## src/rtl/cjb_mmio_port_v_if.sv

```systemverilog
// ----------------------------------------------------------------------------
// cjb_mmio_port_v_if
//   CPU-side data-memory access bus of the cjbRISC_HMMIOP processor as seen by
//   the MMIO responder.
//
//   Addr    [9:0]  access address (from MARout)
//   Req            one-cycle access strobe; Addr/RW/WrData valid while high
//   RW             1 = read, 0 = write
//   WrData  [7:0]  write data (from OPDR)
//   RdData  [7:0]  registered read data (to IPDR)
//   Ack            registered one-cycle acknowledge
//
//   master : the CPU (drives the request, receives RdData/Ack)
//   slave  : the responder
// ----------------------------------------------------------------------------
interface cjb_mmio_port_v_if;
    logic [9:0] Addr;
    logic       Req;
    logic       RW;
    logic [7:0] WrData;
    logic [7:0] RdData;
    logic       Ack;

    modport master (
        output Addr,
        output Req,
        output RW,
        output WrData,
        input  RdData,
        input  Ack
    );

    modport slave (
        input  Addr,
        input  Req,
        input  RW,
        input  WrData,
        output RdData,
        output Ack
    );
endinterface

```

## src/rtl/cjb_mmio_port_v.sv

```systemverilog
// ----------------------------------------------------------------------------
// cjb_mmio_port_v
//   Memory-mapped I/O responder for the cjbRISC_HMMIOP processor. Serves three
//   high addresses from the board pins:
//     ADDR_DIN  (RO) : {3'b000, pb_db, sw_s[3:0]}
//     ADDR_STAT (RW) : read {IE, 5'b0, pb_db, EVT}; write bit7 -> IE,
//                      bit0 = 1 clears EVT
//     ADDR_LED  (RW) : LED output register
//   PB1 and SW are double-flop synchronised; PB1 is additionally debounced.
//   A rising edge of the debounced button sets the sticky EVT bit, which
//   raises Irq when IE is set.
//
//   Ports:
//     Clock        system clock, rising edge
//     Reset        asynchronous active-low reset
//     bus          access bus (slave modport): Addr, Req, RW, WrData,
//                  RdData, Ack
//     PB1          raw asynchronous push-button
//     SW[3:0]      raw asynchronous switches
//     LEDs[7:0]    LED register
//     Irq          press-event interrupt, level, EVT & IE
// ----------------------------------------------------------------------------
module cjb_mmio_port_v #(
    parameter int         DB_CYCLES = 4,
    parameter logic [9:0] ADDR_DIN  = 10'h3FC,
    parameter logic [9:0] ADDR_STAT = 10'h3FD,
    parameter logic [9:0] ADDR_LED  = 10'h3FE
) (
    input  logic                  Clock,
    input  logic                  Reset,
    cjb_mmio_port_v_if.slave      bus,
    input  logic                  PB1,
    input  logic [3:0]            SW,
    output logic [7:0]            LEDs,
    output logic                  Irq
);

    localparam logic [7:0] DB_LAST = 8'(DB_CYCLES - 1);

    // synchroniser stages
    logic       pb_meta_p0;
    logic       pb_s;
    logic [3:0] sw_meta_p0;
    logic [3:0] sw_s;

    // debounce / event state
    logic [7:0] cnt;
    logic       pb_db;
    logic       evt;
    logic       ie;

    // access decode
    logic       hit_din;
    logic       hit_stat;
    logic       hit_led;
    logic       acc_ok;
    logic       stat_wr;
    logic       led_wr;
    logic       db_toggle;
    logic       evt_set;
    logic       evt_clr;
    logic [7:0] rd_next;

    function automatic logic [7:0] read_mux(
        input logic       sel_din,
        input logic       sel_stat,
        input logic       db,
        input logic [3:0] sw,
        input logic       ie_v,
        input logic       evt_v,
        input logic [7:0] led
    );
        if (sel_din)
            return {3'b000, db, sw};
        else if (sel_stat)
            return {ie_v, 5'b00000, db, evt_v};
        else
            return led;
    endfunction

    always_comb begin
        hit_din   = (bus.Addr == ADDR_DIN);
        hit_stat  = (bus.Addr == ADDR_STAT);
        hit_led   = (bus.Addr == ADDR_LED);
        acc_ok    = bus.Req && (hit_din || hit_stat || hit_led);
        stat_wr   = acc_ok && !bus.RW && hit_stat;
        led_wr    = acc_ok && !bus.RW && hit_led;
        // The debounced level flips on the DB_CYCLES-th consecutive
        // disagreeing sample.
        db_toggle = (pb_s != pb_db) && (cnt == DB_LAST);
        evt_set   = db_toggle && !pb_db;
        evt_clr   = stat_wr && bus.WrData[0];
        // Reads sample the pre-edge register values, so a STAT read on the
        // same edge that EVT sets still reports the old EVT.
        rd_next   = 8'h00;
        if (acc_ok && bus.RW)
            rd_next = read_mux(hit_din, hit_stat, pb_db, sw_s, ie, evt, LEDs);
    end

    // Irq is a pure AND of two flops, so it cannot glitch.
    assign Irq = evt & ie;

    // ---- stage p0 -> s : two-flop synchronisers ----
    always_ff @(posedge Clock or negedge Reset) begin
        if (!Reset) begin
            pb_meta_p0 <= 1'b0;
            pb_s       <= 1'b0;
            sw_meta_p0 <= 4'h0;
            sw_s       <= 4'h0;
        end else begin
            pb_meta_p0 <= PB1;
            pb_s       <= pb_meta_p0;
            sw_meta_p0 <= SW;
            sw_s       <= sw_meta_p0;
        end
    end

    // ---- debounce and sticky press event ----
    always_ff @(posedge Clock or negedge Reset) begin
        if (!Reset) begin
            cnt   <= 8'h00;
            pb_db <= 1'b0;
            evt   <= 1'b0;
            ie    <= 1'b0;
        end else begin
            if (pb_s == pb_db) begin
                cnt <= 8'h00;
            end else if (db_toggle) begin
                pb_db <= ~pb_db;
                cnt   <= 8'h00;
            end else begin
                cnt <= cnt + 8'h01;
            end
            // A set on the same edge as a write-1-to-clear wins.
            evt <= evt_set | (evt & ~evt_clr);
            if (stat_wr)
                ie <= bus.WrData[7];
        end
    end

    // ---- access response and LED register ----
    always_ff @(posedge Clock or negedge Reset) begin
        if (!Reset) begin
            LEDs       <= 8'h00;
            bus.Ack    <= 1'b0;
            bus.RdData <= 8'h00;
        end else begin
            if (led_wr)
                LEDs <= bus.WrData;
            bus.Ack    <= acc_ok;
            bus.RdData <= rd_next;
        end
    end

endmodule
```

## src/flat_wrapper.sv

```systemverilog
// flat-port wrapper written by rule: the top's interface ports become plain ports
module cjb_mmio_port_v_flat 
#(
    parameter int         DB_CYCLES = 4,
    parameter logic [9:0] ADDR_DIN  = 10'h3FC,
    parameter logic [9:0] ADDR_STAT = 10'h3FD,
    parameter logic [9:0] ADDR_LED  = 10'h3FE
)
  (Clock, Reset, PB1, SW, LEDs, Irq, bus_Addr, bus_Req, bus_RW, bus_WrData, bus_RdData, bus_Ack);
  cjb_mmio_port_v_if bus_i ();
  input  logic Clock;
  input  logic Reset;
  input  logic PB1;
  input  logic [3:0] SW;
  output logic [7:0] LEDs;
  output logic Irq;
  input wire logic [$bits(bus_i.Addr)-1:0] bus_Addr;
  input wire logic [$bits(bus_i.Req)-1:0] bus_Req;
  input wire logic [$bits(bus_i.RW)-1:0] bus_RW;
  input wire logic [$bits(bus_i.WrData)-1:0] bus_WrData;
  output wire logic [$bits(bus_i.RdData)-1:0] bus_RdData;
  output wire logic [$bits(bus_i.Ack)-1:0] bus_Ack;
  assign bus_i.Addr = bus_Addr;
  assign bus_i.Req = bus_Req;
  assign bus_i.RW = bus_RW;
  assign bus_i.WrData = bus_WrData;
  assign bus_RdData = bus_i.RdData;
  assign bus_Ack = bus_i.Ack;
  cjb_mmio_port_v #(.DB_CYCLES(DB_CYCLES), .ADDR_DIN(ADDR_DIN), .ADDR_STAT(ADDR_STAT), .ADDR_LED(ADDR_LED)) u_core (.Clock(Clock), .Reset(Reset), .bus(bus_i), .PB1(PB1), .SW(SW), .LEDs(LEDs), .Irq(Irq));
endmodule
```

## config.mk

```make
export PLATFORM = ihp-sg13g2
export DESIGN_NAME = cjb_mmio_port_v_flat
export DESIGN_NICKNAME = d
export VERILOG_FILES = /design/src/rtl/cjb_mmio_port_v_if.sv /design/src/rtl/cjb_mmio_port_v.sv /design/src/flat_wrapper.sv
export SDC_FILE = /design/constraint.sdc
export NUM_CORES = 1
export LEC_CHECK = 0
export ABC_AREA = 1
export BUFFER_PORTS_ARGS = -buffer_cell sg13g2_buf_1
export CORE_AREA = 18 18 110 113
export CTS_BUF_LIST = sg13g2_buf_16
export CTS_CLUSTER_SIZE = 6
export DETAILED_ROUTE_END_ITERATION = 6
export DIE_AREA = 0 0 128 131
export PLACE_DENSITY = 0.6
export REMOVE_ABC_BUFFERS = 1
export SYNTH_ARGS = -nofsm -noshare
export SYNTH_HDL_FRONTEND = slang
export SYNTH_SLANG_ARGS = --single-unit
```

## constraint.sdc

```tcl
create_clock -name Clock -period 1.2 [get_ports Clock]
set_clock_uncertainty 0.05 [all_clocks]
set_input_delay 0.12 -clock Clock [delete_from_list [all_inputs] [get_ports Clock]]
set_output_delay 0.12 -clock Clock [all_outputs]
set_load 0.03 [all_outputs]
```

==> results.json, run 1 <==
{
  "cts.path.max_buffers": 2,
  "grt_pass1_vias": 1242,
  "cts.clk_slew.worst_paths_ns": 0.02,
  "grt_pass1_wl_um": 7570,
  "gp_congestion": 0.474,
  "grt.total_usage_pct": 4.29,
  "hpwl_um": 3720,
  "cts_htree_levels": 3,
  "period_needed_ns": 0.973,
  "postCtsSetupRepairBufs": 0,
  "maxCapViolCount": 0,
  "cts-root-buf": "buf_16",
  "cp_max_fo": 4,
  "globalRouteOverflowTotal": 0,
  "timing_hold_violations_final": 0,
  "start_kind": "register",
  "wl_metal2_um": 2570,
  "crit_chain": "nand2_2, inv_2, nand2_2, nor3_2, nand2_2, nor2_1, nor2_1, nor3_1",
  "rows": 24,
  "route.antenna.remaining_nets": 0,
  "dpl_cell_area_sq_um": 3220,
  "p_clk_share_pct": 43.1,
  "rsz0062_at_grt": "false",
  "fin_util_pct": 44.7,
  "hold_ws_ns": 0.0703,
  "p_leak_nw": 310,
  "ir_drop_mv": 10.1,
  "cp.arrival_ns": 0.95,
  "wl_metal3_um": 2220,
  "die_w_um": 128,
  "drv_fanout": 0,
  "syn_avg_cell_area_sq_um": 18.7,
  "fp.coreArea_sq_um": 8320,
  "status": "complete, no violations",
  "wirelength_um": 4810,
  "p_comb_share_pct": 4.6,
  "fin_area_sq_um": 3720,
  "nWellTaps": 0,
  "power_frac_seq_pct": 52.3,
  "dr.pass1.iters": 4,
  "switching_share_pct": 15.3,
  "synthDistinctLibCells": 22,
  "most-common-layout-cells": "buf_1, dfrbpq_1, nand2_1",
  "grt_max_degree": 9,
  "final_common_cell": "buf_1",
  "io_buffers": 44,
  "cp_slowest_stage_delay_ns": 0.20,
  "drtIter0Drc": 40,
  "setup_viol": 0,
  "wl_metal4_um": 14,
  "p_switching_mw": 0.534,
  "layout-drive-gt1-share_pct": 14.5,
  "critPathRequiredTime_ns": 1.18,
  "crit_path_end_kind": "register",
  "power.internal_mw": 2.95,
  "yosys.area.top_type": "dfrbpq_1",
  "yosys-top-cells-area": "dfrbpq_1, nand2_1, nand2_2, nor2_1, nor3_1",
  "clock_latency_ns": 0.16,
  "cts_sinks": 38,
  "vias_per_cell": 5.13,
  "clock.fmax_ghz": 1.03,
  "n_fill_cell": 496,
  "crit_top_cell": "nand2_2",
  "cts_resized": 0,
  "power_density_nw_per_um2": 936,
  "synth_cells": 152,
  "syn-cell-area_sq_um": 2850,
  "cts_tree": "done",
  "crit_slowest_cell": "dfrbpq_1",
  "n_antenna_cell": 0,
  "syn2layout_area_growth_pct": 30.7,
  "die_area_sq_um": 16800,
  "vias": 1129,
  "layout_setup_ws_ns": 0.227,
  "layout.nets": 247,
  "min_path_type": "input port to register",
  "synth-seq-cells": 38,
  "slew_headroom_pct": 89.6,
  "cts_buffers": 9,
  "fin_crit_sh_pct": 81.1,
  "worstSetupPathType": "register to register",
  "die_y_um": 131,
  "setup_tns_ns": 0,
  "ys_seq_area_share_pct": 65.4,
  "place_ws_ns": 0.107,
  "wire_per_inst_um": 21.8,
  "antenna_found_initial": 0,
  "slew_viol_final": 0,
  "io_pins": 45,
  "tightest_slew_ns": 0.260,
  "synth_top_area_share_pct": 65.4,
  "yosysWarnings": 1,
  "drc": 0,
  "start_util_pct": 34.2
}
==> synth_stat cells, drive strengths merged <==
master  count
nor3       12
nand3       3
dfrbpq     38
inv        17
a21oi       4
nor2       20
o21ai       1
nand2b      3
xnor2       1
nor4        2
and2        1
nand4       1
buf         1
a22oi       5
nand2      43
==> cell families after synthesis <==
kind of cell              after synthesis  synth area share (%)
xor gates and xnor gates                1                 0.510
buffers and inverters                  18                  4.27
and+or+nand+nor                        85                  26.1
AOI/OAI and AO/OA                      10                  3.69
DFF                                    38                  65.4
==> sequential cells by signal, summed over array words and instances (netlist names) <==
register           flops
u_core.bus.RdData      8
u_core.pb_meta_p0      1
u_core.pb_db           1
u_core.ie              1
u_core.cnt             8
u_core.sw_meta_p0      4
u_core.LEDs            8
u_core.sw_s            4
u_core.bus.Ack         1
u_core.evt             1
u_core.pb_s            1
==> final timing paths <==
kind	cells past startpoint	end	slack [ns]	from
max	8	u_core.cnt[7]$_DFF_PN0_	0.23	u_core.cnt[0]$_DFF_PN0_
min	3	u_core.LEDs[6]$_DFFE_PN0P_	0.07	bus_WrData[6]
max reg2reg	8	u_core.cnt[7]$_DFF_PN0_	0.23	u_core.cnt[0]$_DFF_PN0_
min reg2reg	0	u_core.sw_s[2]$_DFF_PN0_	0.14	u_core.sw_meta_p0[2]$_DFF_PN0_
max in group asynchronous	2	u_core.bus.RdData[1]$_DFF_PN0_	0.59	Reset
min in group asynchronous	1	u_core.LEDs[4]$_DFFE_PN0P_	0.22	Reset
==> metrics by stage <==
stage / power [mW] / cells
2_1_floorplan: 1.91 / 151
3_3_place_gp: 1.98 / 204
3_5_place_dp: 1.99 / 204
4_1_cts: 3.51 / 220
5_1_grt: 3.58 / 220
6_report: 3.48 / 220
==> layout make-up <==
class	count	area, sq um	share of cell area (%)
clock buffers	9	408	11.0
flip-flops and latches	38	1860	50.0
multi-input cells	96	864	23.2
repair buffers	58	468	12.6
inverters	17	107	2.88
clock inverters	2	10.9	0.293
==> metal layers <==
metal | up-vias | GRT usage [%] | share of wire, %
Metal1 | 656 | - | -
Metal4 | 0 | 0 | 0.29
Metal2 | 469 | 10.6 | 53
Metal3 | 4 | 6.92 | 46
Metal5 | - | 0 | 0
==> power by group through the flow <==
stage / sequential [mW] / combinational, mW / clock (mW)
final: 1.82 / 0.161 / 1.50
after global routing: 1.83 / 0.186 / 1.57
after CTS: 1.82 / 0.165 / 1.52
after detailed placement: 1.83 / 0.154 / 0
after global placement: 1.83 / 0.151 / 0
after floorplan: 1.83 / 0.0862 / 0
==> timing repair <==
action	CTS	global route
hold buffers	5	0
endpoints found under the hold margin	5	0
setup endpoints to repair	0	0
==> critical path: cells and delay by family, from the launching register on <==
family	cells	cell delay, ns
DFF	1	0.20
buffers and inverters	1	0.05
and+or+nand+nor	7	0.55
(Power assumes the default switching activity.)
==> run 2, diff against run 1 <==
--- a/config.mk
+++ b/config.mk
@@ -5,14 +5,14 @@
 export SDC_FILE = /design/constraint.sdc
 export NUM_CORES = 1
 export LEC_CHECK = 0
-export ABC_AREA = 1
+export ABC_AREA = 0
 export BUFFER_PORTS_ARGS = -buffer_cell sg13g2_buf_1
-export CORE_AREA = 18 18 110 113
+export CORE_AREA = 18 18 108 111
 export CTS_BUF_LIST = sg13g2_buf_16
 export CTS_CLUSTER_SIZE = 6
 export DETAILED_ROUTE_END_ITERATION = 6
-export DIE_AREA = 0 0 128 131
-export PLACE_DENSITY = 0.6
+export DIE_AREA = 0 0 126 129
+export PLACE_DENSITY = 0.61
 export REMOVE_ABC_BUFFERS = 1
 export SYNTH_ARGS = -nofsm -noshare
 export SYNTH_HDL_FRONTEND = slang
==> constraint.sdc (replaced) <==
create_clock -name Clock -period 0.95 [get_ports Clock]
set_clock_uncertainty 0.05 [all_clocks]
set_input_delay 0.095 -clock Clock [delete_from_list [all_inputs] [get_ports Clock]]
set_output_delay 0.095 -clock Clock [all_outputs]
set_load 0.03 [all_outputs]
==> run 2 against run 1 <==
  * Via count decreased by 4.3%
  * Routed wire length increased by 3.6%
  * Worst hold slack improved by 0.0021 ns
  * Register-to-register slack got worse by 0.21 ns
  * Sequential share of layout area decreased by 0.96 points
  * Cell count decreased by 8.6%
  * Synthesized area decreased by 3.4%
  * Highest routed layer unchanged
==> results.json, run 2 <==
{
  "vias_per_cell": 5.38,
  "start_kind": "register",
  "crit_chain": "or4_1, or4_1, buf_2, nand2_1, o21ai_1",
  "layout.nets": 228,
  "syn-cell-area_sq_um": 2750,
  "synthXorXnorAreaFrac_pct": 4.22,
  "grt_pass1_wl_um": 7980,
  "cts_tree": "done",
  "rows": 24,
  "period_needed_ns": 0.938,
  "antenna_found_initial": 0,
  "clock_latency_ns": 0.16,
  "die_area_sq_um": 16300,
  "synth_flop_cell": "dfrbpq_1",
  "cp_slowest_stage_delay_ns": 0.20,
  "ir_drop_mv": 6.58,
  "dpl.cell_count": 182,
  "maxCapViolCount": 0,
  "multi_input_area_sq_um": 867,
  "wl_metal3_um": 1910,
  "gp_congestion": 0.456,
  "fin_crit_sh_pct": 98.8,
  "worstSetupPathType": "register to register",
  "status": "complete, no violations",
  "wire_per_inst_um": 24.8,
  "crit_path_end_kind": "register",
  "setup_viol": 0,
  "power.internal_mw": 3.79,
  "critPathRequiredTime_ns": 0.94,
  "synth_compound_area_share_pct": 2.77,
  "wl_metal4_um": 52,
  "globalRouteOverflowTotal": 0,
  "n_antenna_cell": 0,
  "cts.clk_slew.worst_paths_ns": 0.02,
  "reg_top3": "u_core.LEDs x8, u_core.bus.RdData x8, u_core.cnt x8",
  "path_buf_inv": 1,
  "cp_top_family": "simple AND/OR/NAND/NOR gates",
  "slew_headroom_pct": 87.1,
  "muxShareOfSynthArea_pct": 5.94,
  "min_path_type": "input port to register",
  "syn2layout_area_growth_pct": 38.1,
  "layout_setup_ws_ns": 0.0117,
  "cp.arrival_ns": 0.93,
  "start_util_pct": 33.8,
  "most-common-layout-cells": "buf_1, dfrbpq_1, nor2_1",
  "min_path_cells": 2,
  "reg2reg_depth": 5,
  "clock.fmax_ghz": 1.07,
  "regArea_sq_um": 1870,
  "syn_avg_cell_area_sq_um": 22.7,
  "timing_hold_violations_final": 0,
  "ys_seq_area_share_pct": 67.7,
  "p_switching_mw": 0.690,
  "io_buffers": 44,
  "rsz0062_at_grt": "true",
  "yosys.area.top_type": "dfrbpq_1",
  "vias": 1081,
  "dr.pass1.iters": 4,
  "cts_buffers": 9,
  "cts_sinks": 38,
  "path_depth": 5,
  "yosys-top-cells-area": "dfrbpq_1, mux2_1, nor2_1, xor2_1, a21oi_1",
  "p_leak_nw": 294,
  "cp_max_fo": 3,
  "cts-root-buf": "buf_16",
  "die_y_um": 129,
  "wl_metal2_um": 3020,
  "wirelength_um": 4980,
  "io_pins": 45,
  "crit_slowest_cell": "or4_1",
  "crit_top_cell": "or4_1",
  "slew_viol_final": 0,
  "route.antenna.remaining_nets": 0,
  "synth_top_area_share_pct": 67.7,
  "cts_htree_levels": 3,
  "tightest_slew_ns": 0.324,
  "final_common_cell": "buf_1",
  "grt_pass1_vias": 1199,
  "grt.total_usage_pct": 4.72,
  "place_ws_ns": -0.124,
  "fin_util_pct": 46.7,
  "fp.coreArea_sq_um": 8140,
  "hpwl_um": 3830,
  "synth_comb_area_leader": "simple AND/OR/NAND/NOR gates",
  "power_density_nw_per_um2": 1180,
  "p_total_mw": 4.49,
  "synthDistinctLibCells": 23,
  "n_fill_cell": 482,
  "dpl_cell_area_sq_um": 3220,
  "yosysWarnings": 1,
  "drc": 0,
  "grt_max_degree": 9,
  "synth_cells": 121,
  "cts.path.max_buffers": 2,
  "synth-seq-cells": 38,
  "layout-drive-gt1-share_pct": 15.4,
  "synthTopCellsByCount": "dfrbpq_1, nor2_1, mux2_1",
  "p_comb_share_pct": 5.5,
  "die_w_um": 126,
  "synth-simple-area-share_pct": 17.0,
  "nWellTaps": 0,
  "drtIter0Drc": 45,
  "p_clk_share_pct": 42.0,
  "synth.most_common_cell": "dfrbpq_1",
  "switching_share_pct": 15.4,
  "layoutNonFillerInstCount": 201,
  "drv_fanout": 0,
  "power_frac_seq_pct": 52.5,
  "fin_area_sq_um": 3800
}
## run 2: changes by cell type in the layout (fill, tap and decap cells not counted), sizes merged, moves of 3 or more
cell	before	now
and2	1	4
buf	62	77
nor3	12	8
nor2	20	11
nand2	43	4
xor2	0	5
nand3	3	6
a22oi	5	0
mux2	0	9
nand3b	0	3
inv	19	7
nand4	1	4
## run 2: worst paths after layout
check,start,end,slack [ns]
hold reg to reg,u_core.sw_meta_p0[3]$_DFF_PN0_,u_core.sw_s[3]$_DFF_PN0_,0.14
max in group asynchronous,Reset,u_core.LEDs[4]$_DFFE_PN0P_,0.35
min in group asynchronous,Reset,u_core.LEDs[7]$_DFFE_PN0P_,0.13
hold / removal,bus_WrData[1],u_core.LEDs[1]$_DFFE_PN0P_,0.07
setup reg to reg,u_core.cnt[3]$_DFF_PN0_,u_core.pb_db$_DFFE_PN0P_,0.01
setup / recovery,u_core.cnt[3]$_DFF_PN0_,u_core.pb_db$_DFFE_PN0P_,0.01
## run 2: cells by family (layout without fill, tap and decap cells)
group / count (synthesis) / count (layout)
compound gates: 8 / 8
simple gates: 49 / 49
xor+xnor: 8 / 8
buf+inv: 9 / 89
flops: 38 / 38
mux: 9 / 9
## run 2: area by class of cell
type / count / share of cell area [%]
flip-flops and latches: 38 / 49.1
clock buffers: 9 / 10.7
inverters: 5 / 0.764
repair buffers: 73 / 16.3
multi-input cells: 74 / 22.8
clock inverters: 2 / 0.287
## run 2: timing repair
item | CTS | global route
endpoints found under the setup margin | 1 | 19
hold buffers | 5 | 0
pin swaps | 0 | 7
cloned | 0 | 0
gates resized for setup | 1 | 10
hold endpoints to repair | 5 | 0
setup buffers | 0 | 3
## run 2: metrics by stage
stage                     setup TNS, ns  hold slack, ns
final                                 0          0.0724
after global routing             -0.608          0.0712
after CTS                             0          0.0649
after detailed placement          -1.79           0.129
after global placement           -0.501           0.130
after floorplan                   -1.57          0.0772
## run 2: power by group through the flow
stage | combinational, mW | clock [mW] | sequential [mW]
2_1_floorplan | 0.105 | 0 | 2.36
3_3_place_gp | 0.210 | 0 | 2.36
3_5_place_dp | 0.218 | 0 | 2.36
4_1_cts | 0.235 | 1.92 | 2.35
5_1_grt | 0.276 | 1.98 | 2.36
6_report | 0.245 | 1.88 | 2.36
## run 2: metal layers
layer | track usage [%] | share of wire, % | vias up
Metal5 | 0 | 0 | -
Metal1 | - | - | 603
Metal2 | 13.4 | 61 | 470
Metal4 | 0.182 | 1.0 | 0
Metal3 | 6.38 | 38 | 8
==> run 3, diff against run 2 <==
--- a/config.mk
+++ b/config.mk
@@ -7,11 +7,11 @@
 export LEC_CHECK = 0
 export ABC_AREA = 0
 export BUFFER_PORTS_ARGS = -buffer_cell sg13g2_buf_1
-export CORE_AREA = 18 18 108 111
+export CORE_AREA = 24 24 114 117
 export CTS_BUF_LIST = sg13g2_buf_16
 export CTS_CLUSTER_SIZE = 6
 export DETAILED_ROUTE_END_ITERATION = 6
-export DIE_AREA = 0 0 126 129
+export DIE_AREA = 0 0 138 141
 export PLACE_DENSITY = 0.61
 export REMOVE_ABC_BUFFERS = 1
 export SYNTH_ARGS = -nofsm -noshare
==> constraint.sdc (replaced) <==
create_clock -name Clock -period 0.9 [get_ports Clock]
set_clock_uncertainty 0.05 [all_clocks]
set_input_delay 0.09 -clock Clock [delete_from_list [all_inputs] [get_ports Clock]]
set_output_delay 0.09 -clock Clock [all_outputs]
set_load 0.03 [all_outputs]
==> run 3 against run 2 <==
  * Critical endpoint is now u_core.evt$_DFF_PN0_
  * Die area rose by 20%
  * Highest routed layer unchanged
  * Total power increased by 5.5%
  * Critical path type unchanged
  * Clock-buffer cell count unchanged
  * The run now ends with negative setup slack unresolved
  * Largest cell class unchanged
==> results.json, run 3 (synthesis results as in run 2) <==
{
  "rr_startpoint": "u_core.cnt[3]$_DFF_PN0_",
  "timing_hold_violations_final": 0,
  "antenna_found_initial": 0,
  "dr.pass1.iters": 4,
  "crit_slowest_cell": "or4_1",
  "start_util_pct": 35.2,
  "worstReg2RegEnd": "u_core.evt$_DFF_PN0_",
  "hpwl_um": 4040,
  "startpoint": "u_core.cnt[3]$_DFF_PN0_",
  "dpl.cell_count": 186,
  "layout-drive-gt1-share_pct": 12.2,
  "crit_path_end_kind": "register",
  "cp_slowest_stage_delay_ns": 0.21,
  "cts_sinks": 38,
  "setup_tns_ns": -0.0355,
  "violations": "negative setup slack",
  "fp.coreArea_sq_um": 7800,
  "syn2layout_area_growth_pct": 38.5,
  "drtIter0Drc": 31,
  "wire_per_inst_um": 25.2,
  "final_common_cell": "buf_1",
  "vias": 1095,
  "grt_pass1_wl_um": 8230,
  "worstSetupPathType": "register to register",
  "ir_drop_mv": 7.40,
  "cp_top_family": "simple AND/OR/NAND/NOR gates",
  "drc": 0,
  "gp_congestion": 0.561,
  "cts_tree": "done",
  "n_fill_cell": 444,
  "setup_viol": 2,
  "layout.nets": 232,
  "cp_max_fo": 3,
  "clock_latency_ns": 0.16,
  "io_buffers": 44,
  "rsz0062_at_grt": "true",
  "min_path_type": "input port to register",
  "fin_crit_sh_pct": 103,
  "route.antenna.remaining_nets": 0,
  "cts_buffers": 9,
  "die_area_sq_um": 19500,
  "slew_headroom_pct": 86.6,
  "cp.arrival_ns": 0.92,
  "crit_top_cell": "or4_1",
  "vias_per_cell": 5.34,
  "io_pins": 45,
  "grt_max_degree": 9,
  "period_needed_ns": 0.925,
  "r2r_setup_slack_ns": -0.03,
  "reg_top3": "u_core.LEDs x8, u_core.bus.RdData x8, u_core.cnt x8",
  "reg2reg_depth": 4,
  "cts-root-buf": "buf_16",
  "tightest_slew_ns": 0.335,
  "path_depth": 4,
  "wirelength_um": 5170,
  "cts.clk_slew.worst_paths_ns": 0.02,
  "most-common-layout-cells": "buf_1, dfrbpq_1, nor2_1",
  "fin_area_sq_um": 3810,
  "grt.total_usage_pct": 4.01,
  "dpl_cell_area_sq_um": 3270,
  "critPathRequiredTime_ns": 0.89,
  "rows": 23,
  "nWellTaps": 0,
  "place_ws_ns": -0.109,
  "drv_fanout": 0,
  "cts_htree_levels": 3,
  "die_w_um": 138,
  "maxCapViolCount": 0,
  "layout_setup_ws_ns": -0.0255,
  "n_antenna_cell": 0,
  "clock.fmax_ghz": 1.08,
  "slew_viol_final": 0,
  "grt_pass1_vias": 1207,
  "status": "complete, but fails checks",
  "p_leak_nw": 277,
  "cts.path.max_buffers": 2,
  "path_buf_inv": 0,
  "globalRouteOverflowTotal": 0,
  "cp-endpoint": "u_core.evt$_DFF_PN0_",
  "crit_chain": "or4_1, or4_1, nor3_1, a21o_1",
  "power_density_nw_per_um2": 1240,
  "die_y_um": 141,
  "layoutNonFillerInstCount": 205,
  "start_kind": "register"
}
==> run 3: changes by cell type in the layout (fill, tap and decap cells not counted), sizes merged <==
cell | previous run | this run
buf | 77 | 81
==> run 3: worst min path at each step <==
stage	startpoint	endpoint	slack, ns	depth (start not counted)
2_1_floorplan	PB1	u_core.pb_meta_p0$_DFF_PN0_	0.07	0
3_3_place_gp	SW[0]	u_core.sw_meta_p0[0]$_DFF_PN0_	0.13	1
3_5_place_dp	SW[0]	u_core.sw_meta_p0[0]$_DFF_PN0_	0.12	1
4_1_cts	bus_WrData[3]	u_core.LEDs[3]$_DFFE_PN0P_	0.06	2
5_1_grt	bus_WrData[3]	u_core.LEDs[3]$_DFFE_PN0P_	0.07	2
6_report	bus_WrData[2]	u_core.LEDs[2]$_DFFE_PN0P_	0.07	2
==> run 3: area by class of cell <==
cell class              instances  area, sq um  share of cell area [%]
flip-flops and latches         38         1870                    49.0
inverters                       5         29.0                   0.762
clock buffers                   9          408                    10.7
multi-input cells              74          829                    21.8
repair buffers                 77          668                    17.5
clock inverters                 2         10.9                   0.286
==> run 3: repair_timing <==
| item | CTS | global route |
|---|---|---|
| setup buffers | 0 | 3 |
| endpoints found under the setup margin | 4 | 11 |
| hold endpoints to repair | 5 | 0 |
| pin swaps | 2 | 7 |
| resized for setup | 3 | 2 |
| hold buffers | 5 | 0 |
==> run 3: worst register-to-register path, stage by stage, from the launching register on <==
cell and delay (ns):
dfrbpq_2 0.18, or4_1 0.21, or4_1 0.18, nor3_1 0.10, a21o_1 0.09
==> run 3: report_power, final <==
group	total, mW	internal (mW)	switching [mW]
combinational	0.264	0.130	0.135
sequential	2.48	2.43	0.0531
clock	1.99	1.46	0.533
==> run 3: metrics by stage <==
step | utilization, % | hold WS, ns | power, mW
final | 48.8 | 0.0732 | 4.73
after detailed placement | 41.9 | 0.124 | 2.73
after floorplan | - | 0.0722 | 2.60
after global routing | 48.8 | 0.0695 | 4.89
after global placement | 41.9 | 0.126 | 2.72
after CTS | 48.4 | 0.0602 | 4.77
==> run 3: layer usage <==
| layer | share of wire (%) | global-route usage (%) | wire length (um) | up-vias |
|---|---|---|---|---|
| Metal1 | - | - | - | 612 |
| Metal2 | 56 | 10.4 | 2890 | 481 |
| Metal3 | 44 | 6.19 | 2270 | 2 |
| Metal4 | 0.27 | 0 | 14 | 0 |
| Metal5 | 0 | 0 | 0 | - |
